### src/rtl/counter_mod_pkg.sv
// Shared definitions for the modulo up/down counter: mode encodings and
// the helper that sizes the prescaler register from the division ratio.
package counter_mod_pkg;

  localparam logic MODE_WRAP    = 1'b0;
  localparam logic MODE_ONESHOT = 1'b1;

  // Prescaler width for a ratio of div: enough bits to hold div-1, never less than 1.
  function automatic int presc_width(input int div);
    return (div <= 2) ? 1 : $clog2(div);
  endfunction

endpackage

### src/rtl/counter_mod_tick_gen.sv
// Prescaler: emits one enabled tick per DIV enabled cycles.
// With DIV=1 there is no state and the tick is simply the enable.
module counter_mod_tick_gen
  import counter_mod_pkg::*;
#(
  parameter int DIV = 1
) (
  input  logic clk_i,
  input  logic nrst_i,
  input  logic clr_i,
  input  logic en_i,
  output logic tick_o
);

  generate
    if (DIV <= 1) begin : g_bypass
      // No prescaler: clock, reset and clear have nothing to act on.
      logic unused_ok;
      assign unused_ok = clk_i ^ nrst_i ^ clr_i;
      assign tick_o    = en_i;
    end else begin : g_presc
      localparam int            PW   = presc_width(DIV);
      localparam logic [PW-1:0] LAST = PW'(DIV - 1);
      localparam logic [PW-1:0] ONE  = PW'(1);

      logic [PW-1:0] presc_q;
      logic [PW-1:0] presc_d;

      // Next prescaler value: clear wins, advance only while enabled, restart after last.
      always_comb begin
        presc_d = presc_q;
        if (clr_i) begin
          presc_d = '0;
        end else if (en_i) begin
          presc_d = (presc_q == LAST) ? '0 : presc_q + ONE;
        end
      end

      // Prescaler register.
      always_ff @(posedge clk_i or negedge nrst_i) begin
        if (!nrst_i) begin
          presc_q <= '0;
        end else begin
          presc_q <= presc_d;
        end
      end

      assign tick_o = en_i & (presc_q == LAST);
    end
  endgenerate

endmodule

### src/rtl/counter_mod.sv
// Modulo up/down counter with runtime limit, parallel load, prescaled enable,
// WRAP / ONESHOT modes, a one-cycle wrap pulse and a sticky done flag.
module counter_mod
  import counter_mod_pkg::*;
#(
  parameter int BW  = 8,
  parameter int DIV = 1
) (
  input  logic          clk_i,
  input  logic          nrst_i,
  input  logic          nrstSync_i,
  input  logic          en_i,
  input  logic          up_i,
  input  logic          mode_i,
  input  logic [BW-1:0] max_i,
  input  logic          load_i,
  input  logic [BW-1:0] loadVal_i,
  output logic [BW-1:0] count_o,
  output logic          wrap_o,
  output logic          done_o
);

  localparam logic [BW-1:0] ONE = BW'(1);

  logic          tick;
  logic          clr;
  logic          terminal;
  logic [BW-1:0] count_q;
  logic [BW-1:0] count_d;
  logic          wrap_q;
  logic          wrap_d;
  logic          done_q;
  logic          done_d;

  // Prescaler restarts on a sync clear or a load so the next step gets a full period.
  assign clr = ~nrstSync_i | load_i;

  counter_mod_tick_gen #(
    .DIV (DIV)
  ) u_tick_gen (
    .clk_i  (clk_i),
    .nrst_i (nrst_i),
    .clr_i  (clr),
    .en_i   (en_i),
    .tick_o (tick)
  );

  // Terminal is checked before stepping, so the increment/decrement never overflows.
  assign terminal = up_i ? (count_q >= max_i) : (count_q == '0);

  // Next-state: clear > load > step (unless done) > hold; wrap defaults low every edge.
  always_comb begin
    count_d = count_q;
    wrap_d  = 1'b0;
    done_d  = done_q;
    if (!nrstSync_i) begin
      count_d = '0;
      done_d  = 1'b0;
    end else if (load_i) begin
      count_d = loadVal_i;
      done_d  = 1'b0;
    end else if (tick && !done_q) begin
      if (terminal) begin
        if (mode_i == MODE_WRAP) begin
          count_d = up_i ? '0 : max_i;
          wrap_d  = 1'b1;
        end else begin
          done_d  = 1'b1;
        end
      end else begin
        count_d = up_i ? (count_q + ONE) : (count_q - ONE);
      end
    end
  end

  // Output registers.
  always_ff @(posedge clk_i or negedge nrst_i) begin
    if (!nrst_i) begin
      count_q <= '0;
      wrap_q  <= 1'b0;
      done_q  <= 1'b0;
    end else begin
      count_q <= count_d;
      wrap_q  <= wrap_d;
      done_q  <= done_d;
    end
  end

  assign count_o = count_q;
  assign wrap_o  = wrap_q;
  assign done_o  = done_q;

endmodule

### config.mk
export PLATFORM = asap7
export DESIGN_NAME = counter_mod
export DESIGN_NICKNAME = d
export VERILOG_FILES = /design/src/rtl/counter_mod_pkg.sv /design/src/rtl/counter_mod_tick_gen.sv /design/src/rtl/counter_mod.sv
export SDC_FILE = /design/constraint.sdc
export NUM_CORES = 1
export LEC_CHECK = 0
export ABC_CLOCK_PERIOD_IN_PS = 230
export BUFFER_PORTS_ARGS = -buffer_cell BUFx2_ASAP7_75t_R
export CORE_MARGIN = 1
export CORE_UTILIZATION = 49
export CORNER = BC
export DETAILED_ROUTE_END_ITERATION = 8
export GPL_ROUTABILITY_DRIVEN = 0
export GPL_TIMING_DRIVEN = 0
export PLACE_DENSITY = 0.81
export SYNTH_ARGS = -nofsm -noshare
export SYNTH_HDL_FRONTEND = slang
export SYNTH_SLANG_ARGS = --single-unit
### constraint.sdc
# times in ps, capacitances in fF
create_clock -name clk_i -period 230 [get_ports clk_i]
set_input_delay 11.5 -clock clk_i [delete_from_list [all_inputs] [get_ports clk_i]]
set_output_delay 11.5 -clock clk_i [all_outputs]
set_load 1 [all_outputs]
---- Word level (Yosys, flattened, before mapping) ----
Cells that the tools add are included.
W data, S select, Z words.
word-level totals
  flip-flop bits (word level) ............. 10
  latch bits .............................. 0
  RAM bits ................................ 0
  bits in read-only memories .............. 0
  bits of input ports ..................... 23
  output and inout port bits .............. 10
  logic and storage cells ................. 33
  memories kept ........................... 0
cells by class
  add/subtract/negate cells ............... 2
  $mul .................................... 0
  divide/modulo/power cells ............... 0
  order comparisons ....................... 1
  equal/unequal tests ..................... 4
  shift operators ......................... 0
  multiplexer cells ....................... 18
  bitwise operators ....................... 0
  reduce and logical (&&, ||, !) cells .... 5
operators with widths
  cell                   number
  $mux W8                7
  $mux W1                11
  $ne A3 B1 Y1 const B   3
  $add A8 B1 Y8 const B  1
  $ge A8 B8 Y1           1
  $logic_not A8 Y1       1
  $sub A8 B1 Y8 const B  1
  $ne A4 B4 Y1 const B   1
  $reduce_and A3 Y1      1
  $reduce_and A2 Y1      1
  $logic_and A1 B1 Y1    1
  $logic_not A1 Y1       1

---- Logic depth before layout (Yosys ltp) ----
Gate-level depths: netlist of run 1.
  depth in word-level cells ............... 6
  depth in mapped cells ................... 8
  gate-level depth less buffers ........... 7

---- Cells and area by module ----
A second synthesis of run 1 with hierarchy kept.
second synthesis, totals
  cell total of the unflattened synthesis .. 139
  area total of the unflattened synthesis .. 17.423 um^2
modules (own cells, without submodules)
  module                times used  cells an instance  area each (um^2)  sequential area each (um^2)
  counter_mod           1           138                17.350            3.791
  counter_mod_tick_gen  1           1                  0.073             0.000

---- Worst setup path after synthesis of run 1 ----
No wires, ideal clock.
  path type ............................... register -> register
  start point ............................. register count_q[1], in the netlist count_o[1]
  end point ............................... register count_q[1], in the netlist count_o[1]
  library setup time ...................... 14.8 ps
  arrival ................................. 207.9 ps
  data required time ...................... 215.2 ps
  setup slack ............................. 7.3 ps
  cell stages (with the launch flop) ...... 9
  buffers on the path ..................... 2
  period minus slack after synthesis ...... 222.7 ps
  cell sequence ........................... DFFASRHQNx1 -> BUFx3 -> AO21x1 -> AND5x2 -> INVx1 -> AND3x1 -> BUFx2 -> AO22x1 -> AO221x2
between the ends
  longest elaborated chain between the ends .. 6
  elaborated cells between the ends (all ways) .. 12
  classes of those cells .................. add/sub (2); order compare (1); eq/ne (1); mux (6); reduce/logical (2)
ends and longest elaborated chain
  element                                RTL line                              source
  from (decl)                            counter_mod.sv:28                     logic [BW-1:0] count_q;
  from (signal assigned)                 counter_mod.sv:83                     count_q <= count_d;
  $sub A8 B1 Y8 (tied with other cells)  counter_mod.sv:71                     count_d = up_i ? (count_q + ONE) : (count_q - ONE);
  $mux W8 or $mux W1 (tied branches)     counter_mod.sv:71, counter_mod.sv:49
  $mux W8                                counter_mod.sv:63                     if (terminal) begin
  $mux W8                                counter_mod.sv:62                     end else if (tick && !done_q) begin
  $mux W8                                counter_mod.sv:59                     end else if (load_i) begin
  $mux W8                                counter_mod.sv:56                     if (!nrstSync_i) begin
Several ways; a longest one is shown, not always the timed one. The select of a mux whose other input is x is not followed.
A chain may end at the register's enable or synchronous reset.

---- Worst setup path after layout of run 1 ----
  start point ............................. register count_q[7], in the netlist count_o[7]
  end point ............................... register wrap_q, in the netlist wrap_o
between the ends
  longest elaborated chain between the ends .. 6
  elaborated cells between the ends (all ways) .. 7
  classes of those cells .................. order compare (1); mux (5); reduce/logical (1)
ends and longest elaborated chain
  element                                           RTL line           source
  $ge A8 B8 Y1 or $logic_not A8 Y1 (tied branches)  counter_mod.sv:49  assign terminal = up_i ? (count_q >= max_i) : (count_q == '0);
  $mux W1 *                                         counter_mod.sv:49
  $mux W1 *                                         counter_mod.sv:63
  $mux W1 *                                         counter_mod.sv:62
  $mux W1 *                                         counter_mod.sv:59
  $mux W1 *                                         counter_mod.sv:56
  via wrap_d                                        counter_mod.sv:31  logic wrap_d;
  to (signal assigned)                              counter_mod.sv:84  wrap_q <= wrap_d;
  to (decl)                                         counter_mod.sv:30  logic wrap_q;
The timed path passes the listed nets; every way through them passes the cells marked *.

==> impl_metrics.tcl, run 1 <==
set metrics [dict create \
    first_global_vias 1424 \
    period_share_pct 97.7 \
    crit_type "flop to flop" \
    synth_area_per_cell_sq_um 0.129 \
    crit_chain "BUFx3 -> XOR2x2 -> AND5x1 -> OAI21x1 -> AND3x1 -> BUFx2 -> OR5x1 -> INVx1" \
    grt_pass1_wl_um 619 \
    initialDrtViolationCount 39 \
    hold_slack_ps 1.27 \
    syn2layout_area_growth_pct 27.7 \
    viasPerCell 6.57 \
    powerDensity_mw_per_mm2 14700 \
    worstPathArrival_ps 241 \
    start_util_pct 51.9 \
    clkSinkCount 10 \
    num_antenna_cells 0 \
    max_stage_delay_ps 40 \
    async_reset_ff_share_pct 100 \
    cap_violations 0 \
    syn_area_sq_um 17.5 \
    grt-ovfl-total 0 \
    core_sq_um 33.7 \
    power_w 0.000329 \
    use_m2_pct 16.1 \
    seqPwrFrac_pct 19.9 \
    wl_m3_um 193 \
    worstSkewPairLatency_ps 29 \
    yosysUniqueCellTypes 39 \
    root_buffer "BUFx2" \
    critPathLaunchType "flop" \
    intPower_w 0.000203 \
    ios 33 \
    die_w_um 7.97 \
    clk_path_buf_depth 2 \
    via_count 1499 \
    wl_um 386 \
    tritoncts "built" \
    htreeDepth 1 \
    finClkSkew_ps 1.39 \
    io_buffers 32 \
    power.leakage_nw 12.2 \
    ys.flop_type "DFFASRHQNx1" \
    num_rows 21 \
    die_y_um 7.97 \
    setup.worst_path.start "count_o[7]$_DFFE_PN0P_" \
    critPathCaptureType "flop" \
    m4_length_um 44 \
    fp.dieArea_sq_um 63.5 \
    hold_path_class "primary input to flop" \
    hpwl_um 309 \
    maxSlewHeadroom_pct 84.9 \
    nFillCells 185 \
    drc 0 \
    r2r-end "wrap_o$_DFF_PN0_" \
    drive_gt1_share_pct 48.4 \
    clkPwrFrac_pct 18.6 \
    swShare_pct 38.2 \
    r2r_start "count_o[7]$_DFFE_PN0P_" \
    nets 211 \
    tightest_slew_ps 48.4 \
    p_sw_w 0.000126 \
    wl_m2_um 131 \
    finalSetupViolations 0 \
    fmax_mhz 4450 \
    yosysWarnings 1 \
    ant_nets 0 \
    required_ps 247 \
    rrSetupSlack_ps 5 \
    crit_fanout 10 \
    drtPass1Iterations 4 \
    busiest_layer "M3" \
    slew_violations 0 \
    cts_buffers 3 \
    hold-path-cell-count 3 \
    clk_pin_slew_ps 15 \
    endpoint "wrap_o$_DFF_PN0_" \
    seq_area_frac_synth_pct 21.7 \
    dpl_cell_area_sq_um 21.4 \
    rsz0062_at_grt "false" \
    status "finished, final reports clean" \
    wl_per_cell_um 1.69 \
    final_hold_viol_count 0 \
    period_needed_ps 225 \
    netlist_instances 135 \
    grtUsagem4_pct 3.48 \
    reg2reg_depth 8 \
    peakVddDrop_uv 4510 \
    critPathSlowestCell "DFFASRHQNx1" \
    track_usage_pct 7.79 \
    ys_seq_elements 10 \
    m3_usage_pct 17.1 \
    p_comb_share_pct 61.5 \
    final_area_sq_um 22.3 \
    grt_max_degree 11 \
]
final cells by class:
type                    count  area [sq um]  share of cell area [%]
well taps                  42          1.22                    5.49
multi-input cells          96          11.7                    52.6
tie cells                  10         0.437                    1.96
flip-flops and latches     10          3.79                    17.0
clock buffers               4         0.394                    1.76
plain buffers              11          1.18                    5.29
inverters                  17         0.744                    3.33
repair buffers             38          2.80                    12.5
layout by cell type (no fill, tap or decap), types with 2 or more instances in the layout:
master	count
AND3x1	5
XOR2x2	5
DFFASRHQNx1	10
AND2x2	3
INVx1	17
TIEHIx1	10
BUFx6f	2
OR4x1	2
AO21x1	9
NAND2x1	4
BUFx3	5
AO31x2	3
BUFx2	44
XNOR2x2	6
OAI22x1	2
AND5x1	2
OAI21x1	3
AOI21x1	2
AO221x1	7
AO22x1	3
NOR2x1	10
AND4x1	4
OA211x2	5
OR5x1	2
OA21x2	5
timing repair:
| item | CTS | global route |
|---|---|---|
| pin swaps | 1 | 1 |
| setup buffers | 1 | 1 |
| endpoints found under the hold margin | 12 | 0 |
| hold buffers | 4 | 0 |
| setup endpoints to repair | 9 | 4 |
| resized for setup | 0 | 2 |
flip-flops by register name (all words and copies together) (netlist names):
register	flops
count_o	8
done_o	1
wrap_o	1
per-stage QoR:
stage,TNS (ps),worst slack [ps],instances,utilization [%]
final,0,5.36,228,66.2
after floorplan,0,7.31,144,-
after global placement,-9.59,-5.04,218,63.6
after global routing,0,0.413,228,66.2
after CTS,0,1.31,227,65.9
after detailed placement,-14.8,-5.98,218,63.6
power groups by stage:
| stage | combinational, W | sequential (W) | clock, W |
|---|---|---|---|
| after floorplan | 0.000160 | 0.0000660 | 0 |
| after global placement | 0.000195 | 0.0000671 | 0 |
| after detailed placement | 0.000197 | 0.0000672 | 0 |
| after CTS | 0.000201 | 0.0000656 | 0.0000610 |
| after global routing | 0.000210 | 0.0000660 | 0.0000625 |
| final | 0.000202 | 0.0000656 | 0.0000611 |
cell families after synthesis:
family | share of synthesized area (%)
and+or+nand+nor | 22.3
buffers and inverters | 10.9
DFF | 21.7
AOI/OAI and AO/OA | 32.8
xor gates and xnor gates | 10.1
other | 0.250
adders and majority gates | 1.92
how the worst min path moves through the flow:
stage / startpoint / end / slack (ps)
2_1_floorplan: nrst_i / count_o[0]$_DFFE_PN0P_ / -5
3_3_place_gp: nrst_i / count_o[4]$_DFFE_PN0P_ / 16
3_5_place_dp: nrst_i / count_o[6]$_DFFE_PN0P_ / 16
4_1_cts: mode_i / wrap_o$_DFF_PN0_ / 1
5_1_grt: mode_i / wrap_o$_DFF_PN0_ / 1
6_report: mode_i / wrap_o$_DFF_PN0_ / 1
cells in the mapped netlist, types with 4 or more instances:
library cell  count  area, sq um
DFFASRHQNx1      10         3.79
INVx1            17        0.744
XNOR2x2           6        0.962
NOR2x1           10        0.875
NAND2x1           4        0.350
AO21x1           10        0.875
AND4x1            4        0.408
AO221x1           7         1.02
OA211x2           5        0.583
XOR2x2            5        0.802
OA21x2            5        0.510
AND3x1            5        0.437
BUFx2             6        0.437
worst max-delay path, delay by kind of cell (launching register included):
family                 cells  cell delay (ps)
AND/OR/NAND/NOR            3               80
buffers and inverters      3               48
flip-flops                 1               40
XOR/XNOR                   1               28
AO/OA/AOI/OAI              1               13
layer usage:
metal	vias up	part of all wire, %
M1	582	-
M2	798	34
M3	101	50
M4	18	11
M5	0	4.1
M6	0	0
M7	-	0
No activity file was read; power rests on OpenSTA's default activity.
==> run 2, diff against run 1 <==
--- a/config.mk
+++ b/config.mk
@@ -5,15 +5,17 @@
 export SDC_FILE = /design/constraint.sdc
 export NUM_CORES = 1
 export LEC_CHECK = 0
+export ABC_AREA = 1
 export ABC_CLOCK_PERIOD_IN_PS = 230
 export BUFFER_PORTS_ARGS = -buffer_cell BUFx2_ASAP7_75t_R
 export CORE_MARGIN = 1
-export CORE_UTILIZATION = 49
+export CORE_UTILIZATION = 51
 export CORNER = BC
 export DETAILED_ROUTE_END_ITERATION = 8
 export GPL_ROUTABILITY_DRIVEN = 0
 export GPL_TIMING_DRIVEN = 0
-export PLACE_DENSITY = 0.81
+export PLACE_DENSITY = 0.82
+export SKIP_CTS_REPAIR_TIMING = 1
 export SYNTH_ARGS = -nofsm -noshare
 export SYNTH_HDL_FRONTEND = slang
 export SYNTH_SLANG_ARGS = --single-unit
==> run 2 against run 1 <==
Effect of this change:
- die area is 13% higher
- flip-flop and latch count stayed put
- clock power is 39% lower
- register-to-register slack better by 3 ps
- sequential share of layout area is 2.5 points lower
- critical path type unchanged
- maximum frequency is 1.5% higher
==> impl_metrics.tcl, run 2 <==
set metrics [dict create \
    htreeDepth 1 \
    finalSetupViolations 0 \
    clkPwrFrac_pct 10.0 \
    regArea_sq_um 3.79 \
    root_buffer "BUFx2" \
    m4_length_um 29 \
    track_usage_pct 7.32 \
    status "finished, final reports clean" \
    layout_common_cells "38 x BUFx2, 26 x INVx1, 23 x OAI21x1, 23 x NAND2x1, 19 x NOR2x1" \
    crit_type "flop to flop" \
    ys_seq_elements 10 \
    drtPass1Iterations 3 \
    swShare_pct 45.5 \
    grt_max_degree 11 \
    wl_m3_um 188 \
    io_buffers 31 \
    ant_nets 0 \
    reg2reg_depth 9 \
    synth_area_per_cell_sq_um 0.118 \
    required_ps 244 \
    yosysWarnings 1 \
    dp_slack_ps -8.89 \
    largest_reg_flops 8 \
    num_rows 23 \
    yosysTopAreaCell "DFFASRHQNx1" \
    r2r-end "count_o[1]$_DFFE_PN0P_" \
    seqPwrFrac_pct 16.9 \
    fp.dieArea_sq_um 71.9 \
    powerDensity_mw_per_mm2 14200 \
    endpoint "count_o[1]$_DFFE_PN0P_" \
    synth_top_area_share_pct 17.7 \
    netlist_instances 182 \
    ys.flop_type "DFFASRHQNx1" \
    hpwl_um 323 \
    power.leakage_nw 15.3 \
    critPathCaptureType "flop" \
    wl_m2_um 144 \
    grt-ovfl-total 0 \
    power_w 0.000373 \
    final_common_cell "BUFx2" \
    via_count 1600 \
    clk_path_buf_depth 2 \
    yosysUniqueCellTypes 29 \
    ios 33 \
    multi_input_area_sq_um 15.2 \
    start_util_pct 53.7 \
    rrSetupSlack_ps 9 \
    yosys-top-cells-area "DFFASRHQNx1 18%, OAI21x1 13%, NAND2x1 9.4%, NOR2x1 7.8%, NAND3x1 6.0%" \
    synth_common_cells "26 x INVx1, 23 x NAND2x1, 23 x OAI21x1" \
    syn2layout_area_growth_pct 22.4 \
    period_needed_ps 221 \
    core_sq_um 39.9 \
    grt_pass1_wl_um 657 \
    nets 258 \
    worstSkewPairLatency_ps 28 \
    wl_um 392 \
    num_antenna_cells 0 \
    cap_violations 0 \
    fmax_mhz 4520 \
    viasPerCell 5.76 \
    async_reset_ff_share_pct 100 \
    drive_gt1_share_pct 35.8 \
    tightest_slew_ps 84.1 \
    die_w_um 8.48 \
    setup.worst_path.start "count_o[4]$_DFFE_PN0P_" \
    critPathLaunchType "flop" \
    final_hold_viol_count 0 \
    worstPathArrival_ps 235 \
    clk_pin_slew_ps 13 \
    slew_violations 0 \
    p_comb_share_pct 73.0 \
    first_global_vias 1584 \
    layout_setup_ws_ps 8.77 \
    crit_fanout 10 \
    tritoncts "built" \
    maxSlewHeadroom_pct 73.7 \
    clkSinkCount 10 \
    syn_area_sq_um 21.4 \
    intPower_w 0.000203 \
    seq_area_frac_synth_pct 17.7 \
    hold_path_class "primary input to flop" \
    die_y_um 8.48 \
    drc 0 \
    peakVddDrop_uv 3670 \
    initialDrtViolationCount 13 \
    cts_buffers 3 \
    p_sw_w 0.000170 \
    r2r_start "count_o[4]$_DFFE_PN0P_" \
    period_share_pct 96.2 \
    yosysMostFrequentCell "INVx1" \
    nFillCells 243 \
    finClkSkew_ps 1.67 \
    wl_per_cell_um 1.41 \
]
run 2: worst max-delay path, stage by stage, from the launching register on:
cell and delay [ps]:
DFFASRHQNx1 58, AND2x4 22, AND3x2 16, NAND2x2 10, NOR2x2 17, INVx2 10, OAI21x1 16, AOI21x1 13
OAI21x1 27, OAI21x1 15
run 2: per-stage QoR:
| step | utilization, % | cells | hold slack [ps] | TNS (ps) | instance area (sq um) |
|---|---|---|---|---|---|
| final | 65.7 | 278 | 3.13 | 0 | 26.2 |
| after global routing | 65.7 | 278 | 3.49 | -0.294 | 26.2 |
| after CTS | 64.3 | 271 | -18.4 | -78.9 | 25.6 |
| after detailed placement | 63.7 | 268 | 16.3 | -66.1 | 25.4 |
| after global placement | 63.7 | 268 | 16.3 | -60.8 | 25.4 |
| after floorplan | - | 191 | -5.40 | 0 | 21.8 |
run 2: power by group through the flow:
stage	Clock, W	Combinational (W)	Sequential (W)
finish	0.0000374	0.000272	0.0000631
global placement	0	0.000261	0.0000655
floorplan	0	0.000224	0.0000648
detailed placement	0	0.000262	0.0000655
global route	0.0000401	0.000284	0.0000637
CTS	0.0000385	0.000263	0.0000645
run 2: how the worst min path moves through the flow:
stage                      start                      to  slack, ps  depth (start not counted)
floorplan                 nrst_i  count_o[0]$_DFFE_PN0P_         -5                          0
global placement          nrst_i  count_o[0]$_DFFE_PN0P_         16                          1
finish              loadVal_i[6]  count_o[6]$_DFFE_PN0P_          3                          5
detailed placement        nrst_i  count_o[0]$_DFFE_PN0P_         16                          1
CTS                       nrst_i        wrap_o$_DFF_PN0_        -18                          1
global route        loadVal_i[7]  count_o[7]$_DFFE_PN0P_          3                          5
run 2: kinds of logic after synthesis:
family / Yosys count / share of synthesized area [%]
simple gates: 63 / 30.1
compound gates: 50 / 26.0
buf+inv: 39 / 11.4
xor+xnor: 18 / 13.7
flops: 10 / 17.7
fa+ha+maj: 1 / 0.952
other cells: 1 / 0.204
run 2: layout make-up:
cell class                      count  area share, %
Multi-Input combinational cell    132           57.8
Tie cell                           10           1.67
Sequential cell                    10           14.5
Inverter                           29           5.00
Clock buffer                        3          0.834
Tap cell                           46           5.11
Buffer                             10           4.28
Timing Repair Buffer               38           10.8
run 2: layer usage:
layer  track usage (%)  up-vias  share of wire [%]
M2                15.6      842                 37
M1                   -      660                  -
M5                4.06        0                7.4
M6                   0        0                  0
M4                1.97       26                7.4
M7                   0        -                  0
M3                14.2       72                 48
